### src/rtl/data_mem_ctrl_if.sv
// Request/response bundle between one requester (core or I/O loader) and the
// data memory front-end.
interface data_mem_ctrl_if #(
  parameter int DATA_W = 32,
  parameter int ADDR_W = 32
) ();
  logic                req_valid;
  logic                req_we;
  logic [DATA_W/8-1:0] req_strb;
  logic [ADDR_W-1:0]   req_addr;
  logic [DATA_W-1:0]   req_wdata;
  logic                busy;
  logic                resp_valid;
  logic [DATA_W-1:0]   resp_rdata;

  modport master (
    output req_valid, req_we, req_strb, req_addr, req_wdata,
    input  busy, resp_valid, resp_rdata
  );

  modport slave (
    input  req_valid, req_we, req_strb, req_addr, req_wdata,
    output busy, resp_valid, resp_rdata
  );
endinterface

### src/rtl/data_mem_ctrl.sv
// Data memory front-end: one latched request slot shared by the core and the
// I/O loader, steering each access to local block RAM or the external DRAM.
module data_mem_ctrl #(
  parameter int DATA_W       = 32,
  parameter int ADDR_W       = 32,
  parameter int LOCAL_BYTES  = 16384,
  parameter int LOCAL_RD_LAT = 2,
  parameter int DRAM_ADDR_W  = 27,
  parameter int TIMEOUT      = 1024
) (
  input  logic                           clk,
  input  logic                           rstn,
  input  logic                           core_owns,
  data_mem_ctrl_if.slave                 core,
  data_mem_ctrl_if.slave                 io,
  output logic [DATA_W/8-1:0]            bram_we,
  output logic [$clog2(LOCAL_BYTES)-3:0] bram_addr,
  output logic [DATA_W-1:0]              bram_din,
  input  logic [DATA_W-1:0]              bram_dout,
  output logic                           dram_valid,
  output logic                           dram_rw,
  output logic [DRAM_ADDR_W-1:0]         dram_addr,
  output logic [DATA_W-1:0]              dram_din,
  input  logic [DATA_W-1:0]              dram_dout,
  input  logic                           dram_ready,
  output logic                           err_timeout
);
  localparam int STRB_W = DATA_W / 8;
  localparam int LB_W   = $clog2(LOCAL_BYTES);
  localparam int RD_W   = $clog2(LOCAL_RD_LAT + 1);
  localparam int TO_W   = $clog2(TIMEOUT + 1);
  localparam logic [ADDR_W-1:0] LOCAL_LIMIT = ADDR_W'(LOCAL_BYTES);

  typedef enum logic [2:0] {IDLE, L_WR, L_RD, D_REQ, RESP} state_t;

  state_t state;
  state_t state_next;

  logic                   sel_valid;
  logic                   sel_we;
  logic [STRB_W-1:0]      sel_strb;
  logic [ADDR_W-1:0]      sel_addr;
  logic [DATA_W-1:0]      sel_wdata;
  logic                   sel_local;

  logic                   lat_we;
  logic [STRB_W-1:0]      lat_strb;
  logic [DRAM_ADDR_W-1:0] lat_addr;
  logic [DATA_W-1:0]      lat_wdata;
  logic                   lat_core;
  logic [DATA_W-1:0]      rdata_q;
  logic [RD_W-1:0]        rd_cnt;
  logic [TO_W-1:0]        to_cnt;
  logic                   rd_done;
  logic                   to_expire;

  assign sel_valid = core_owns ? core.req_valid : io.req_valid;
  assign sel_we    = core_owns ? core.req_we    : io.req_we;
  assign sel_strb  = core_owns ? core.req_strb  : io.req_strb;
  assign sel_addr  = core_owns ? core.req_addr  : io.req_addr;
  assign sel_wdata = core_owns ? core.req_wdata : io.req_wdata;
  assign sel_local = (sel_addr < LOCAL_LIMIT);

  assign rd_done   = (rd_cnt == RD_W'(LOCAL_RD_LAT - 1));
  assign to_expire = (to_cnt == TO_W'(TIMEOUT - 1));

  always_ff @(posedge clk or negedge rstn) begin
    if (!rstn) state <= IDLE;
    else       state <= state_next;
  end

  // In IDLE the BRAM already sees the incoming address so read data lines up
  // with the configured latency; busy and bram_addr are held low during reset.
  always_comb begin
    state_next      = state;
    bram_we         = '0;
    bram_addr       = '0;
    bram_din        = '0;
    dram_valid      = 1'b0;
    dram_rw         = 1'b0;
    dram_addr       = '0;
    dram_din        = '0;
    core.busy       = 1'b1;
    io.busy         = 1'b1;
    core.resp_valid = 1'b0;
    io.resp_valid   = 1'b0;
    core.resp_rdata = '0;
    io.resp_rdata   = '0;
    unique case (state)
      IDLE: begin
        core.busy = rstn & ~core_owns;
        io.busy   = rstn & core_owns;
        if (rstn) bram_addr = sel_addr[LB_W-1:2];
        if (sel_valid) begin
          if (!sel_local)  state_next = D_REQ;
          else if (sel_we) state_next = L_WR;
          else             state_next = L_RD;
        end
      end
      L_WR: begin
        bram_we    = lat_strb;
        bram_addr  = lat_addr[LB_W-1:2];
        bram_din   = lat_wdata;
        state_next = RESP;
      end
      L_RD: begin
        bram_addr = lat_addr[LB_W-1:2];
        if (rd_done) state_next = RESP;
      end
      D_REQ: begin
        dram_valid = 1'b1;
        dram_rw    = lat_we;
        dram_addr  = lat_addr;
        dram_din   = lat_wdata;
        if (dram_ready || to_expire) state_next = RESP;
      end
      RESP: begin
        if (lat_core) begin
          core.resp_valid = 1'b1;
          core.resp_rdata = rdata_q;
        end else begin
          io.resp_valid = 1'b1;
          io.resp_rdata = rdata_q;
        end
        state_next = IDLE;
      end
      default: state_next = IDLE;
    endcase
  end

  // Request slot, read-data capture and the two wait counters; ready beats a
  // simultaneous timeout terminal count.
  always_ff @(posedge clk or negedge rstn) begin
    if (!rstn) begin
      lat_we      <= 1'b0;
      lat_strb    <= '0;
      lat_addr    <= '0;
      lat_wdata   <= '0;
      lat_core    <= 1'b0;
      rdata_q     <= '0;
      rd_cnt      <= '0;
      to_cnt      <= '0;
      err_timeout <= 1'b0;
    end else begin
      if (state == IDLE && sel_valid) begin
        lat_we    <= sel_we;
        lat_strb  <= sel_strb;
        lat_addr  <= sel_addr[DRAM_ADDR_W-1:0];
        lat_wdata <= sel_wdata;
        lat_core  <= core_owns;
        rdata_q   <= '0;
      end
      if (state == L_RD && rd_done)
        rdata_q <= bram_dout;
      if (state == D_REQ && dram_ready && !lat_we)
        rdata_q <= dram_dout;
      if (state == D_REQ && !dram_ready && to_expire)
        err_timeout <= 1'b1;
      rd_cnt <= (state == L_RD)  ? rd_cnt + RD_W'(1) : '0;
      to_cnt <= (state == D_REQ) ? to_cnt + TO_W'(1) : '0;
    end
  end
endmodule

### src/flat_wrapper.sv
// flat-port wrapper written by rule: the top's interface ports become plain ports
module data_mem_ctrl_flat 
#(
  parameter int DATA_W       = 32,
  parameter int ADDR_W       = 32,
  parameter int LOCAL_BYTES  = 16384,
  parameter int LOCAL_RD_LAT = 2,
  parameter int DRAM_ADDR_W  = 27,
  parameter int TIMEOUT      = 1024
)
  (clk, rstn, core_owns, bram_we, bram_addr, bram_din, bram_dout, dram_valid, dram_rw, dram_addr, dram_din, dram_dout, dram_ready, err_timeout, core_req_valid, core_req_we, core_req_strb, core_req_addr, core_req_wdata, core_busy, core_resp_valid, core_resp_rdata, io_req_valid, io_req_we, io_req_strb, io_req_addr, io_req_wdata, io_busy, io_resp_valid, io_resp_rdata);
  data_mem_ctrl_if #(.DATA_W(DATA_W), .ADDR_W(ADDR_W)) core_i ();
  data_mem_ctrl_if #(.DATA_W(DATA_W), .ADDR_W(ADDR_W)) io_i ();
  input  logic clk;
  input  logic rstn;
  input  logic core_owns;
  output logic [DATA_W/8-1:0] bram_we;
  output logic [$clog2(LOCAL_BYTES)-3:0] bram_addr;
  output logic [DATA_W-1:0] bram_din;
  input  logic [DATA_W-1:0] bram_dout;
  output logic dram_valid;
  output logic dram_rw;
  output logic [DRAM_ADDR_W-1:0] dram_addr;
  output logic [DATA_W-1:0] dram_din;
  input  logic [DATA_W-1:0] dram_dout;
  input  logic dram_ready;
  output logic err_timeout;
  input wire logic [$bits(core_i.req_valid)-1:0] core_req_valid;
  input wire logic [$bits(core_i.req_we)-1:0] core_req_we;
  input wire logic [$bits(core_i.req_strb)-1:0] core_req_strb;
  input wire logic [$bits(core_i.req_addr)-1:0] core_req_addr;
  input wire logic [$bits(core_i.req_wdata)-1:0] core_req_wdata;
  output wire logic [$bits(core_i.busy)-1:0] core_busy;
  output wire logic [$bits(core_i.resp_valid)-1:0] core_resp_valid;
  output wire logic [$bits(core_i.resp_rdata)-1:0] core_resp_rdata;
  input wire logic [$bits(io_i.req_valid)-1:0] io_req_valid;
  input wire logic [$bits(io_i.req_we)-1:0] io_req_we;
  input wire logic [$bits(io_i.req_strb)-1:0] io_req_strb;
  input wire logic [$bits(io_i.req_addr)-1:0] io_req_addr;
  input wire logic [$bits(io_i.req_wdata)-1:0] io_req_wdata;
  output wire logic [$bits(io_i.busy)-1:0] io_busy;
  output wire logic [$bits(io_i.resp_valid)-1:0] io_resp_valid;
  output wire logic [$bits(io_i.resp_rdata)-1:0] io_resp_rdata;
  assign core_i.req_valid = core_req_valid;
  assign core_i.req_we = core_req_we;
  assign core_i.req_strb = core_req_strb;
  assign core_i.req_addr = core_req_addr;
  assign core_i.req_wdata = core_req_wdata;
  assign core_busy = core_i.busy;
  assign core_resp_valid = core_i.resp_valid;
  assign core_resp_rdata = core_i.resp_rdata;
  assign io_i.req_valid = io_req_valid;
  assign io_i.req_we = io_req_we;
  assign io_i.req_strb = io_req_strb;
  assign io_i.req_addr = io_req_addr;
  assign io_i.req_wdata = io_req_wdata;
  assign io_busy = io_i.busy;
  assign io_resp_valid = io_i.resp_valid;
  assign io_resp_rdata = io_i.resp_rdata;
  data_mem_ctrl #(.DATA_W(DATA_W), .ADDR_W(ADDR_W), .LOCAL_BYTES(LOCAL_BYTES), .LOCAL_RD_LAT(LOCAL_RD_LAT), .DRAM_ADDR_W(DRAM_ADDR_W), .TIMEOUT(TIMEOUT)) u_core (.clk(clk), .rstn(rstn), .core_owns(core_owns), .core(core_i), .io(io_i), .bram_we(bram_we), .bram_addr(bram_addr), .bram_din(bram_din), .bram_dout(bram_dout), .dram_valid(dram_valid), .dram_rw(dram_rw), .dram_addr(dram_addr), .dram_din(dram_din), .dram_dout(dram_dout), .dram_ready(dram_ready), .err_timeout(err_timeout));
endmodule
### config.mk
export PLATFORM = ihp-sg13g2
export DESIGN_NAME = data_mem_ctrl_flat
export DESIGN_NICKNAME = d
export VERILOG_FILES = /design/src/rtl/data_mem_ctrl_if.sv /design/src/rtl/data_mem_ctrl.sv /design/src/flat_wrapper.sv
export SDC_FILE = /design/constraint.sdc
export NUM_CORES = 1
export LEC_CHECK = 0
export ABC_CLOCK_PERIOD_IN_PS = 1700
export BUFFER_PORTS_ARGS = -buffer_cell sg13g2_buf_4
export CAP_MARGIN = 20
export CORE_UTILIZATION = 51
export CTS_CLUSTER_SIZE = 7
export DETAILED_ROUTE_END_ITERATION = 7
export PLACE_DENSITY_LB_ADDON = 0.3
export SKIP_CTS_REPAIR_TIMING = 1
export SYNTH_ARGS = -nofsm -noshare
export SYNTH_HDL_FRONTEND = slang
export SYNTH_SLANG_ARGS = --single-unit
### constraint.sdc
create_clock -name clk -period 1.7 [get_ports clk]
set_input_delay 0.255 -clock clk [delete_from_list [all_inputs] [get_ports clk]]
set_output_delay 0.255 -clock clk [all_outputs]
set_load 0.01 [all_outputs]
==> results of run 1 <==
[registers in the layout, summed over array words and instances (netlist names)]
signal	flops
u_core.state	3
u_core.lat_addr	27
u_core.err_timeout	1
u_core.rdata_q	32
u_core.lat_strb	4
u_core.to_cnt	11
u_core.lat_wdata	32
u_core.rd_cnt	2
u_core.lat_core	1
u_core.lat_we	1
[how the worst max path moves through the flow]
stage | cells after the start | slack (ns) | startpoint | to
after floorplan | 5 | 0.57 | core_owns | bram_addr[3]
after global placement | 7 | 0.29 | core_owns | bram_addr[10]
after detailed placement | 7 | 0.25 | core_owns | bram_addr[10]
after CTS | 6 | -0.11 | u_core.state[2]$_DFFE_PN0P_ | dram_addr[5]
after global routing | 7 | -0.03 | u_core.state[0]$_DFFE_PN0P_ | bram_din[13]
final | 7 | 0.06 | u_core.state[0]$_DFFE_PN0P_ | bram_din[13]
[report_power, final]
| group | switching, W | internal [W] | total, W |
|---|---|---|---|
| Clock | 0.00111 | 0.00281 | 0.00392 |
| Combinational | 0.00179 | 0.00169 | 0.00348 |
| Sequential | 0.000481 | 0.00509 | 0.00557 |
[cell type report]
type / instances / share of cell area [%]
sequential: 114 / 28.77
timing repair buffer: 510 / 33.93
multi-input combinational: 559 / 27.69
inverter: 50 / 1.476
clock buffer: 49 / 7.743
clock inverter: 14 / 0.3923
[layout by cell type, fill, tap and decap left out, types with 35 or more instances in the layout]
cell,instances
sg13g2_buf_4,388
sg13g2_and2_1,180
sg13g2_dfrbpq_1,112
sg13g2_buf_1,105
sg13g2_o21ai_1,89
sg13g2_inv_1,62
sg13g2_a21oi_1,59
sg13g2_nand2_1,56
sg13g2_a22oi_1,46
sg13g2_buf_8,36
sg13g2_nor3_1,35
[per-stage QoR]
stage	std cells	TNS [ns]	instance area, sq um
final	1296	0	19430
after detailed placement	1226	0	17700
after global routing	1296	-0.1786	19430
after global placement	1226	0	17700
after CTS	1289	-3.741	19290
after floorplan	790	0	11920
[routing by layer]
metal	global-route usage (%)	wire, um
Metal5	0	20
Metal4	0.3016	1820
Metal3	22.12	17000
Metal2	35.42	19470
[cells in the mapped netlist (all sizes together)]
library cell  count  share of area [%]
dfrbpq          114                 47
nand3b            1               0.11
o21ai            89                6.8
mux2             26                4.0
a21o              1               0.11
nor2             25                1.6
nor4              9               0.82
xnor2             5               0.61
nor3             36                2.8
xor2              6               0.73
buf              67                5.8
and3              3               0.32
inv              50                2.4
nand3             2               0.15
a21oi            59                4.5
or2               2               0.15
a22oi            46                4.2
and2            181                 14
nand2b            3               0.23
nand2            59                3.7
and4              2               0.24
nor2b             4               0.30
[worst max-delay path, stage by stage (launching register included)]
cell and delay, ns:
sg13g2_dfrbpq_2 0.22, sg13g2_nor2b_1 0.12, sg13g2_nor2b_2 0.14, sg13g2_buf_8 0.11, sg13g2_buf_1 0.09, sg13g2_buf_2 0.12, sg13g2_and2_1 0.12, sg13g2_buf_4 0.10
[cell families after synthesis]
logic type	after synthesis
AND/OR/NAND/NOR	327
AO/OA/AOI/OAI	195
buffers and inverters	117
flip-flops	114
multiplexers	26
XOR/XNOR	11
==> insert_results.sql, run 1 <==
INSERT INTO impl_metrics (metric_group, metric, value, unit) VALUES
('outcome', 'status', 'complete, but fails checks', ''),
('outcome', 'failed_checks', 'fanout limit', ''),
('worst_hold_path', 'hold_class', 'primary input to flop', ''),
('final_layout', 'multiInputGateArea', '0.005378', 'sq mm'),
('routing', 'first_drt_iteration_drcs', '439', ''),
('yosys', 'mappedNetlistNets', '998', ''),
('die', 'well_tap_count', '0', ''),
('global_route', 'first_global_vias', '7455', ''),
('routing', 'drt-wirelength-per-cell', '29.56', 'um'),
('die', 'rows', '40', ''),
('sta', 'max_slew_margin', '90.73', '%'),
('die', 'die_h', '187.9', 'um'),
('final_layout', 'nets', '1492', ''),
('routing', 'ant_nets', '0', ''),
('global_route', 'grtUsageTotal', '14.08', '%'),
('sta', 'final-hold-violation-count', '0', ''),
('final_layout', 'fillerInstances', '819', ''),
('cts', 'clkSinkCount', '114', ''),
('pwr', 'finalPower', '0.01297', 'W'),
('sta', 'drv_fanout', '1', ''),
('global_route', 'grt_first_pass_wirelength', '56590', 'um'),
('sta', 'final_critical_path_setup_slack', '0.06189', 'ns'),
('yosys', 'seq_area_frac_synth', '46.84', '%'),
('cts', 'cts_max_level', '5', ''),
('worst_setup_path', 'timing.setup.critical_path_class', 'flop to primary output', ''),
('yosys', 'syn_avg_cell_area', '15.09', 'sq um'),
('routing', 'dr_total_vias', '7457', ''),
('worst_setup_path', 'critical_path.reg2reg.endpoint', 'u_core.rdata_q[17]$_DFFE_PN0P_', ''),
('sta', 'max_clock_freq', '610.5', 'MHz'),
('die', 'floorplan.initialDensity', '51.67', '%'),
('yosys', 'synth-simple-area-share', '24.11', '%'),
('sta', 'final.min_clock_period', '1.638', 'ns'),
('yosys', 'muxShareOfSynthArea', '3.957', '%'),
('sta', 'worst_slew_pin_slew', '0.2325', 'ns'),
('worst_setup_path', 'critical_path.reg2reg.startpoint', 'u_core.state[1]$_DFFE_PN0P_', ''),
('routing', 'drt_pre_antenna_iters', '5', ''),
('worst_setup_path', 'regToRegSetupSlack', '0.26', 'ns'),
('worst_hold_path', 'hold_crit_endpoint', 'u_core.lat_core$_DFFE_PN0P_', ''),
('routing', 'vias_per_cell', '5.754', ''),
('pwr', 'ir_worst_vdd', '12800', 'uV'),
('worst_setup_path', 'critical_path.endpoint_type', 'primary output', ''),
('yosys', 'post_synth_instance_area', '0.01192', 'sq mm'),
('pwr', 'leakage', '452.7', 'nW'),
('place', 'numPortBuffers', '385', ''),
('worst_hold_path', 'min_from', 'core_owns', ''),
('cts', 'cts_buffers', '49', ''),
('die', 'core', '0.02308', 'sq mm'),
('worst_setup_path', 'critical_path.startpoint_type', 'flop', ''),
('place', 'pre_cts_slack', '0.2519', 'ns'),
('final_layout', 'fraction_of_final_layout_cells_sized_beyond_drive_strength_1', '36.27', '%'),
('yosys', 'synth_compound_gate_area_share', '15.55', '%'),
('final_layout', 'num_antenna_cells', '0', ''),
('yosys', 'yosys.cell_types.count', '31', ''),
('pwr', 'power_per_cell_area', '667.7', 'mW/mm^2'),
('cts', 'cts_tree', 'done', ''),
('place', 'gpl_congestion', '0.6218', ''),
('global_route', 'grt_max_degree', '17', ''),
('job', 'cap_viol_max_count', '0', ''),
('cts', 'root_buffer', 'sg13g2_buf_8', ''),
('die', 'ios', '386', ''),
('global_route', 'globalRoute.totalOverflow', '0', ''),
('yosys', 'synth-seq-cells', '114', ''),
('die', 'die_area', '0.03531', 'sq mm'),
('yosys', 'post_synth_inst_count', '790', ''),
('routing', 'routed_wirelength', '38310', 'um'),
('cts', 'maximum_count_of_clock_buffers_along_a_single_path', '3', ''),
('yosys', 'synth-xor-area-share', '1.339', '%'),
('final_layout', 'layout.core_utilization', '84.17', '%'),
('worst_setup_path', 'crit_fanout', '8', ''),
('global_route', 'grt_antenna_before_repair', '0', ''),
('cts', 'clk_pin_slew', '0.02', 'ns');
Note: power is estimated with default switching activity, not from simulation.
==> inputs of run 2 (changes only) <==
PLACE_DENSITY = 0.95   (was not set)
PLACE_DENSITY_LB_ADDON = not set   (was 0.3)
==> insert_results.sql, run 2 (synthesized netlist as in run 1, its figures left out) <==
INSERT INTO impl_metrics (metric_group, metric, value, unit) VALUES
('worst_setup_path', 'crit_fanout', '8', ''),
('place', 'numPortBuffers', '385', ''),
('final_layout', 'num_antenna_cells', '0', ''),
('sta', 'rsz0062_at_grt', 'true', ''),
('die', 'die_h', '187.9', 'um'),
('routing', 'remaining_drc_errors', '0', ''),
('sta', 'max_clock_freq', '605.3', 'MHz'),
('place', 'dp_cells', '1221', ''),
('worst_hold_path', 'min_from', 'bram_dout[10]', ''),
('routing', 'vias_per_cell', '5.962', ''),
('final_layout', 'final_cell_count_no_fill', '1289', ''),
('worst_setup_path', 'regToRegSetupSlack', '0.15', 'ns'),
('place', 'gpl_congestion', '0.6368', ''),
('routing', 'dr_wl_metal4', '2274', 'um'),
('final_layout', 'most-common-layout-cells', 'sg13g2_buf_4 (390), sg13g2_and2_1 (181), sg13g2_dfrbpq_1 (111)', ''),
('sta', 'worst_slew_pin_slew', '0.2736', 'ns'),
('routing', 'ant_nets', '0', ''),
('worst_hold_path', 'holdPathStages', '3', ''),
('pwr', 'pint', '0.009577', 'W'),
('routing', 'dr_total_vias', '7685', ''),
('die', 'rows', '40', ''),
('sta', 'fin_hold_ws', '0.09213', 'ns'),
('final_layout', 'fraction_of_final_layout_cells_sized_beyond_drive_strength_1', '36.85', '%'),
('outcome', 'status', 'complete, but fails checks', ''),
('sta', 'final.min_clock_period', '1.652', 'ns'),
('pwr', 'comb_power_share', '27.1', '%'),
('pwr', 'switching_share', '26.81', '%'),
('pwr', 'power_per_cell_area', '674.7', 'mW/mm^2'),
('global_route', 'first_global_vias', '7788', ''),
('global_route', 'grt_first_pass_wirelength', '59330', 'um'),
('global_route', 'globalRoute.totalOverflow', '0', ''),
('sta', 'final_critical_path_setup_slack', '0.04800', 'ns'),
('final_layout', 'layout.cell_area.non_filler', '0.01939', 'sq mm'),
('routing', 'first_drt_iteration_drcs', '523', ''),
('place', 'post_dp_hpwl', '31390', 'um'),
('worst_setup_path', 'critical_path.reg2reg.endpoint', 'u_core.rdata_q[8]$_DFFE_PN0P_', ''),
('sta', 'final_setup_fails', '0', ''),
('worst_setup_path', 'ff2ff_path_depth', '8', ''),
('cts', 'clkSinkCount', '114', ''),
('worst_setup_path', 'critical_path.reg2reg.startpoint', 'u_core.state[2]$_DFFE_PN0P_', ''),
('sta', 'finalClockSkew', '0.006461', 'ns'),
('die', 'floorplan.initialDensity', '51.67', '%'),
('sta', 'max_slew_margin', '89.09', '%'),
('pwr', 'leakage', '457.4', 'nW'),
('die', 'well_tap_count', '0', ''),
('routing', 'drt-wirelength-per-cell', '31.38', 'um'),
('worst_setup_path', 'crit_arrival', '1.40', 'ns'),
('place', 'placement.cell_area', '0.01766', 'sq mm'),
('die', 'die_area', '0.03531', 'sq mm'),
('final_layout', 'nets', '1485', ''),
('cts', 'cts_max_level', '5', ''),
('routing', 'wl_metal2', '20180', 'um'),
('worst_setup_path', 'critical_path.startpoint_type', 'flop', ''),
('place', 'pre_cts_slack', '0.2230', 'ns'),
('cts', 'clk_pin_slew', '0.02', 'ns'),
('routing', 'dr_wl_metal3', '18000', 'um'),
('cts', 'clock_latency_reported_for_the_late_side_of_the_worst_skew_pair', '0.36', 'ns'),
('sta', 'drv_fanout', '1', ''),
('job', 'cap_viol_max_count', '0', ''),
('pwr', 'ir_worst_vdd', '9692', 'uV'),
('cts', 'cts_buffers', '49', ''),
('worst_hold_path', 'hold_crit_endpoint', 'u_core.rdata_q[10]$_DFFE_PN0P_', ''),
('die', 'core', '0.02308', 'sq mm'),
('global_route', 'grtUsageTotal', '14.79', '%'),
('sta', 'period_share', '97.18', '%'),
('worst_setup_path', 'critical_path.endpoint_type', 'primary output', ''),
('cts', 'cts_tree', 'done', ''),
('routing', 'drt_pre_antenna_iters', '5', ''),
('worst_hold_path', 'hold_class', 'primary input to flop', ''),
('worst_setup_path', 'worst-endpoint-required', '1.44', 'ns'),
('global_route', 'grt_max_degree', '17', ''),
('cts', 'maximum_count_of_clock_buffers_along_a_single_path', '3', ''),
('final_layout', 'final_common_cell', 'sg13g2_buf_4', ''),
('die', 'die_x', '187.9', 'um'),
('final_layout', 'layout_top_registers', 'u_core.lat_wdata x32, u_core.rdata_q x32, u_core.lat_addr x27', ''),
('final_layout', 'area_growth_syn_to_layout', '62.64', '%'),
('routing', 'routed_wirelength', '40450', 'um'),
('pwr', 'power_switching', '0.003507', 'W'),
('pwr', 'finalPower', '0.01308', 'W'),
('pwr', 'power_frac_seq', '42.9', '%'),
('sta', 'final-hold-violation-count', '0', ''),
('worst_setup_path', 'timing.setup.critical_path_class', 'flop to primary output', ''),
('cts', 'root_buffer', 'sg13g2_buf_8', ''),
('global_route', 'grt_antenna_before_repair', '0', ''),
('sta', 'pins_over_their_slew_limit', '0', ''),
('pwr', 'clock_power_share', '30.0', '%'),
('die', 'ios', '386', ''),
('outcome', 'failed_checks', 'fanout limit', '');
==> run 2: cell types whose count changed in the layout (fill, tap and decap cells not counted), moves of 2 or more <==
cell           before  now
sg13g2_nor3_1      35   32
sg13g2_buf_4      388  390
sg13g2_buf_1      105   95
sg13g2_buf_2       14   16
sg13g2_nor3_2       1    4
==> run 2: area by class of cell <==
| class | count | area, sq um |
|---|---|---|
| fillers | 796 | 3685 |
| flip-flops and latches | 114 | 5590 |
| repair buffers | 503 | 6543 |
| clock inverters | 14 | 76.20 |
| multi-input cells | 559 | 5394 |
| inverters | 50 | 286.7 |
| clock buffers | 49 | 1504 |
==> run 2: routing by layer <==
layer	track usage, %	vias to the layer above	part of all wire, %
Metal1	-	3713	-
Metal2	37.25	3646	50
Metal3	22.84	326	44
Metal4	0.7792	0	5.6
Metal5	0	-	0
==> run 2: power by group through the flow <==
stage,Clock [W],Combinational (W),Sequential [W]
after floorplan,0,0.00196,0.00536
after global placement,0,0.00317,0.00555
after detailed placement,0,0.00329,0.00558
after CTS,0.00393,0.00339,0.00559
after global routing,0.00409,0.00382,0.00569
final,0.00393,0.00355,0.00561
==> run 2: how the worst max path moves through the flow <==
| stage | start | to | slack [ns] | depth (start not counted) |
|---|---|---|---|---|
| final | u_core.state[2]$_DFFE_PN0P_ | dram_din[30] | 0.05 | 7 |
| after global routing | u_core.state[1]$_DFFE_PN0P_ | dram_addr[23] | -0.03 | 6 |
| after CTS | u_core.state[1]$_DFFE_PN0P_ | dram_din[22] | -0.16 | 7 |
| after detailed placement | u_core.state[1]$_DFFE_PN0P_ | u_core.rdata_q[8]$_DFFE_PN0P_ | 0.22 | 7 |
| after global placement | u_core.state[1]$_DFFE_PN0P_ | u_core.rdata_q[6]$_DFFE_PN0P_ | 0.31 | 7 |
| after floorplan | core_owns | bram_addr[3] | 0.57 | 5 |
==> run 2: critical path: stages, from the launching register on <==
cell             delay [ns]
sg13g2_dfrbpq_2        0.22
sg13g2_nand3b_1        0.25
sg13g2_inv_8           0.07
sg13g2_buf_8           0.08
sg13g2_buf_1           0.12
sg13g2_buf_8           0.11
sg13g2_and2_1          0.10
sg13g2_buf_4           0.09
==> run 2: stage by stage <==
stage	TNS, ns	util, %
floorplan	0	-
global placement	0	76.51
detailed placement	0	76.51
CTS	-4.601	83.36
global route	-0.4354	84.03
finish	0	84.03
==> inputs of run 3 (changes only) <==
CORE_ASPECT_RATIO = 1.4   (was not set)
==> insert_results.sql, run 3 (synthesized netlist as in run 1, its figures left out) <==
INSERT INTO impl_metrics (metric_group, metric, value, unit) VALUES
('cts', 'clk_pin_slew', '0.02', 'ns'),
('sta', 'pins_over_their_slew_limit', '0', ''),
('global_route', 'first_global_vias', '7479', ''),
('final_layout', 'fraction_of_final_layout_cells_sized_beyond_drive_strength_1', '37.50', '%'),
('routing', 'drt-wirelength-per-cell', '31.11', 'um'),
('pwr', 'comb_power_share', '27.2', '%'),
('routing', 'routed_wirelength', '40070', 'um'),
('die', 'floorplan.initialDensity', '52.18', '%'),
('pwr', 'pint', '0.009599', 'W'),
('pwr', 'finalPower', '0.01309', 'W'),
('sta', 'fin_hold_ws', '0.09053', 'ns'),
('routing', 'vias_per_cell', '5.958', ''),
('final_layout', 'layout.core_utilization', '84.88', '%'),
('die', 'core', '0.02285', 'sq mm'),
('global_route', 'grt_max_degree', '17', ''),
('global_route', 'globalRoute.totalOverflow', '0', ''),
('die', 'die_h', '215.9', 'um'),
('cts', 'cts_buffers', '49', ''),
('pwr', 'ir_worst_vdd', '13430', 'uV'),
('pwr', 'clock_power_share', '30.0', '%'),
('sta', 'drv_fanout', '1', ''),
('worst_setup_path', 'regToRegSetupSlack', '0.24', 'ns'),
('worst_setup_path', 'crit_arrival', '1.38', 'ns'),
('cts', 'cts_tree', 'done', ''),
('final_layout', 'layout_top_registers', 'u_core.lat_wdata x32, u_core.rdata_q x32, u_core.lat_addr x27', ''),
('sta', 'final-hold-violation-count', '0', ''),
('routing', 'drt_pre_antenna_iters', '5', ''),
('job', 'cap_viol_max_count', '0', ''),
('outcome', 'status', 'complete, but fails checks', ''),
('sta', 'max_clock_freq', '610.9', 'MHz'),
('sta', 'rsz0062_at_grt', 'true', ''),
('global_route', 'grt_first_pass_wirelength', '57840', 'um'),
('final_layout', 'num_antenna_cells', '0', ''),
('outcome', 'failed_checks', 'fanout limit', ''),
('sta', 'final_setup_fails', '0', ''),
('routing', 'remaining_drc_errors', '0', ''),
('global_route', 'grt_antenna_before_repair', '0', ''),
('routing', 'dr_total_vias', '7674', ''),
('pwr', 'switching_share', '26.67', '%'),
('worst_setup_path', 'crit_fanout', '8', ''),
('worst_setup_path', 'critical_path.startpoint_type', 'flop', ''),
('sta', 'period_share', '96.29', '%'),
('die', 'die_area', '0.03546', 'sq mm'),
('cts', 'maximum_count_of_clock_buffers_along_a_single_path', '3', ''),
('place', 'post_dp_hpwl', '31570', 'um'),
('final_layout', 'most-common-layout-cells', 'sg13g2_buf_4 (388), sg13g2_and2_1 (180), sg13g2_dfrbpq_1 (111)', ''),
('pwr', 'power_frac_seq', '42.8', '%'),
('place', 'placement.cell_area', '0.01767', 'sq mm'),
('final_layout', 'layout.cell_area.non_filler', '0.01940', 'sq mm'),
('sta', 'finalSetupTns', '0', 'ns'),
('pwr', 'power_switching', '0.003491', 'W'),
('cts', 'clkSinkCount', '114', ''),
('worst_setup_path', 'worst-endpoint-required', '1.44', 'ns'),
('cts', 'cts_max_level', '5', ''),
('die', 'die_x', '164.2', 'um'),
('final_layout', 'fillerInstances', '804', ''),
('worst_hold_path', 'hold_class', 'primary input to flop', ''),
('global_route', 'grtUsageTotal', '14.77', '%'),
('sta', 'final.min_clock_period', '1.637', 'ns'),
('sta', 'worst_slew_pin_slew', '0.2544', 'ns'),
('die', 'ios', '386', ''),
('final_layout', 'nets', '1484', ''),
('place', 'numPortBuffers', '385', ''),
('cts', 'clock_latency_reported_for_the_late_side_of_the_worst_skew_pair', '0.37', 'ns'),
('worst_setup_path', 'critical_path.endpoint_type', 'primary output', ''),
('pwr', 'leakage', '440.6', 'nW'),
('die', 'rows', '47', ''),
('final_layout', 'area_growth_syn_to_layout', '62.68', '%'),
('sta', 'max_slew_margin', '89.85', '%'),
('routing', 'ant_nets', '0', ''),
('final_layout', 'final_common_cell', 'sg13g2_buf_4', ''),
('die', 'well_tap_count', '0', ''),
('pwr', 'power_per_cell_area', '674.8', 'mW/mm^2'),
('routing', 'first_drt_iteration_drcs', '462', ''),
('cts', 'root_buffer', 'sg13g2_buf_8', ''),
('worst_setup_path', 'timing.setup.critical_path_class', 'flop to primary output', ''),
('sta', 'finalClockSkew', '0.007894', 'ns'),
('place', 'gpl_congestion', '0.6178', '');
-- run 3: cell types whose count changed in the layout (fill, tap and decap cells not counted), sizes merged --
cell,delta
buf,-1
-- run 3: critical path: stages (launching register included) --
cell	delay (ns)
sg13g2_dfrbpq_2	0.23
sg13g2_nor2_1	0.12
sg13g2_nand2_2	0.17
sg13g2_buf_1	0.19
sg13g2_nor3_1	0.16
sg13g2_buf_4	0.15
-- run 3: final cells by class --
type / count / area [sq um] / area share (%)
multi-input combinational: 559 / 5407 / 27.87
inverter: 50 / 286.7 / 1.478
clock inverter: 14 / 76.20 / 0.3929
timing repair buffer: 502 / 6534 / 33.68
sequential: 114 / 5590 / 28.82
clock buffer: 49 / 1504 / 7.754
-- run 3: per-layer routing --
layer / global-route usage, % / share of wire, % / wire (um) / vias to the layer above
Metal2: 39.14 / 52 / 20910 / 3624
Metal1: - / - / - / 3720
Metal5: 0 / 0.080 / 32 / -
Metal4: 0.5017 / 5.4 / 2164 / 4
Metal3: 21.38 / 42 / 16960 / 326
-- run 3: worst paths after layout --
check                                       startpoint                         endpoint  cells after the start
max                        u_core.state[1]$_DFFE_PN0P_                io_resp_rdata[28]                      5
min                                       bram_dout[8]    u_core.rdata_q[8]$_DFFE_PN0P_                      3
max reg2reg                u_core.state[2]$_DFFE_PN0P_    u_core.rdata_q[5]$_DFFE_PN0P_                      8
min reg2reg                 u_core.rd_cnt[0]$_DFF_PN0_       u_core.rd_cnt[0]$_DFF_PN0_                      1
max in group asynchronous                         rstn    u_core.rdata_q[4]$_DFFE_PN0P_                      5
min in group asynchronous                         rstn  u_core.lat_addr[19]$_DFFE_PN0P_                      2
-- run 3: power by group through the flow --
stage,Combinational [W],Clock [W],Sequential [W]
floorplan,0.00196,0,0.00536
global placement,0.00322,0,0.00555
detailed placement,0.00336,0,0.00558
CTS,0.00343,0.00393,0.00557
global route,0.00386,0.00408,0.00567
finish,0.00357,0.00392,0.00560
-- run 3: stage by stage --
stage / instances / setup slack, ns
after floorplan: 790 / 0.5698
after global placement: 1218 / 0.2942
after detailed placement: 1218 / 0.2158
after CTS: 1281 / -0.1350
after global routing: 1288 / -0.02841
final: 1288 / 0.06299
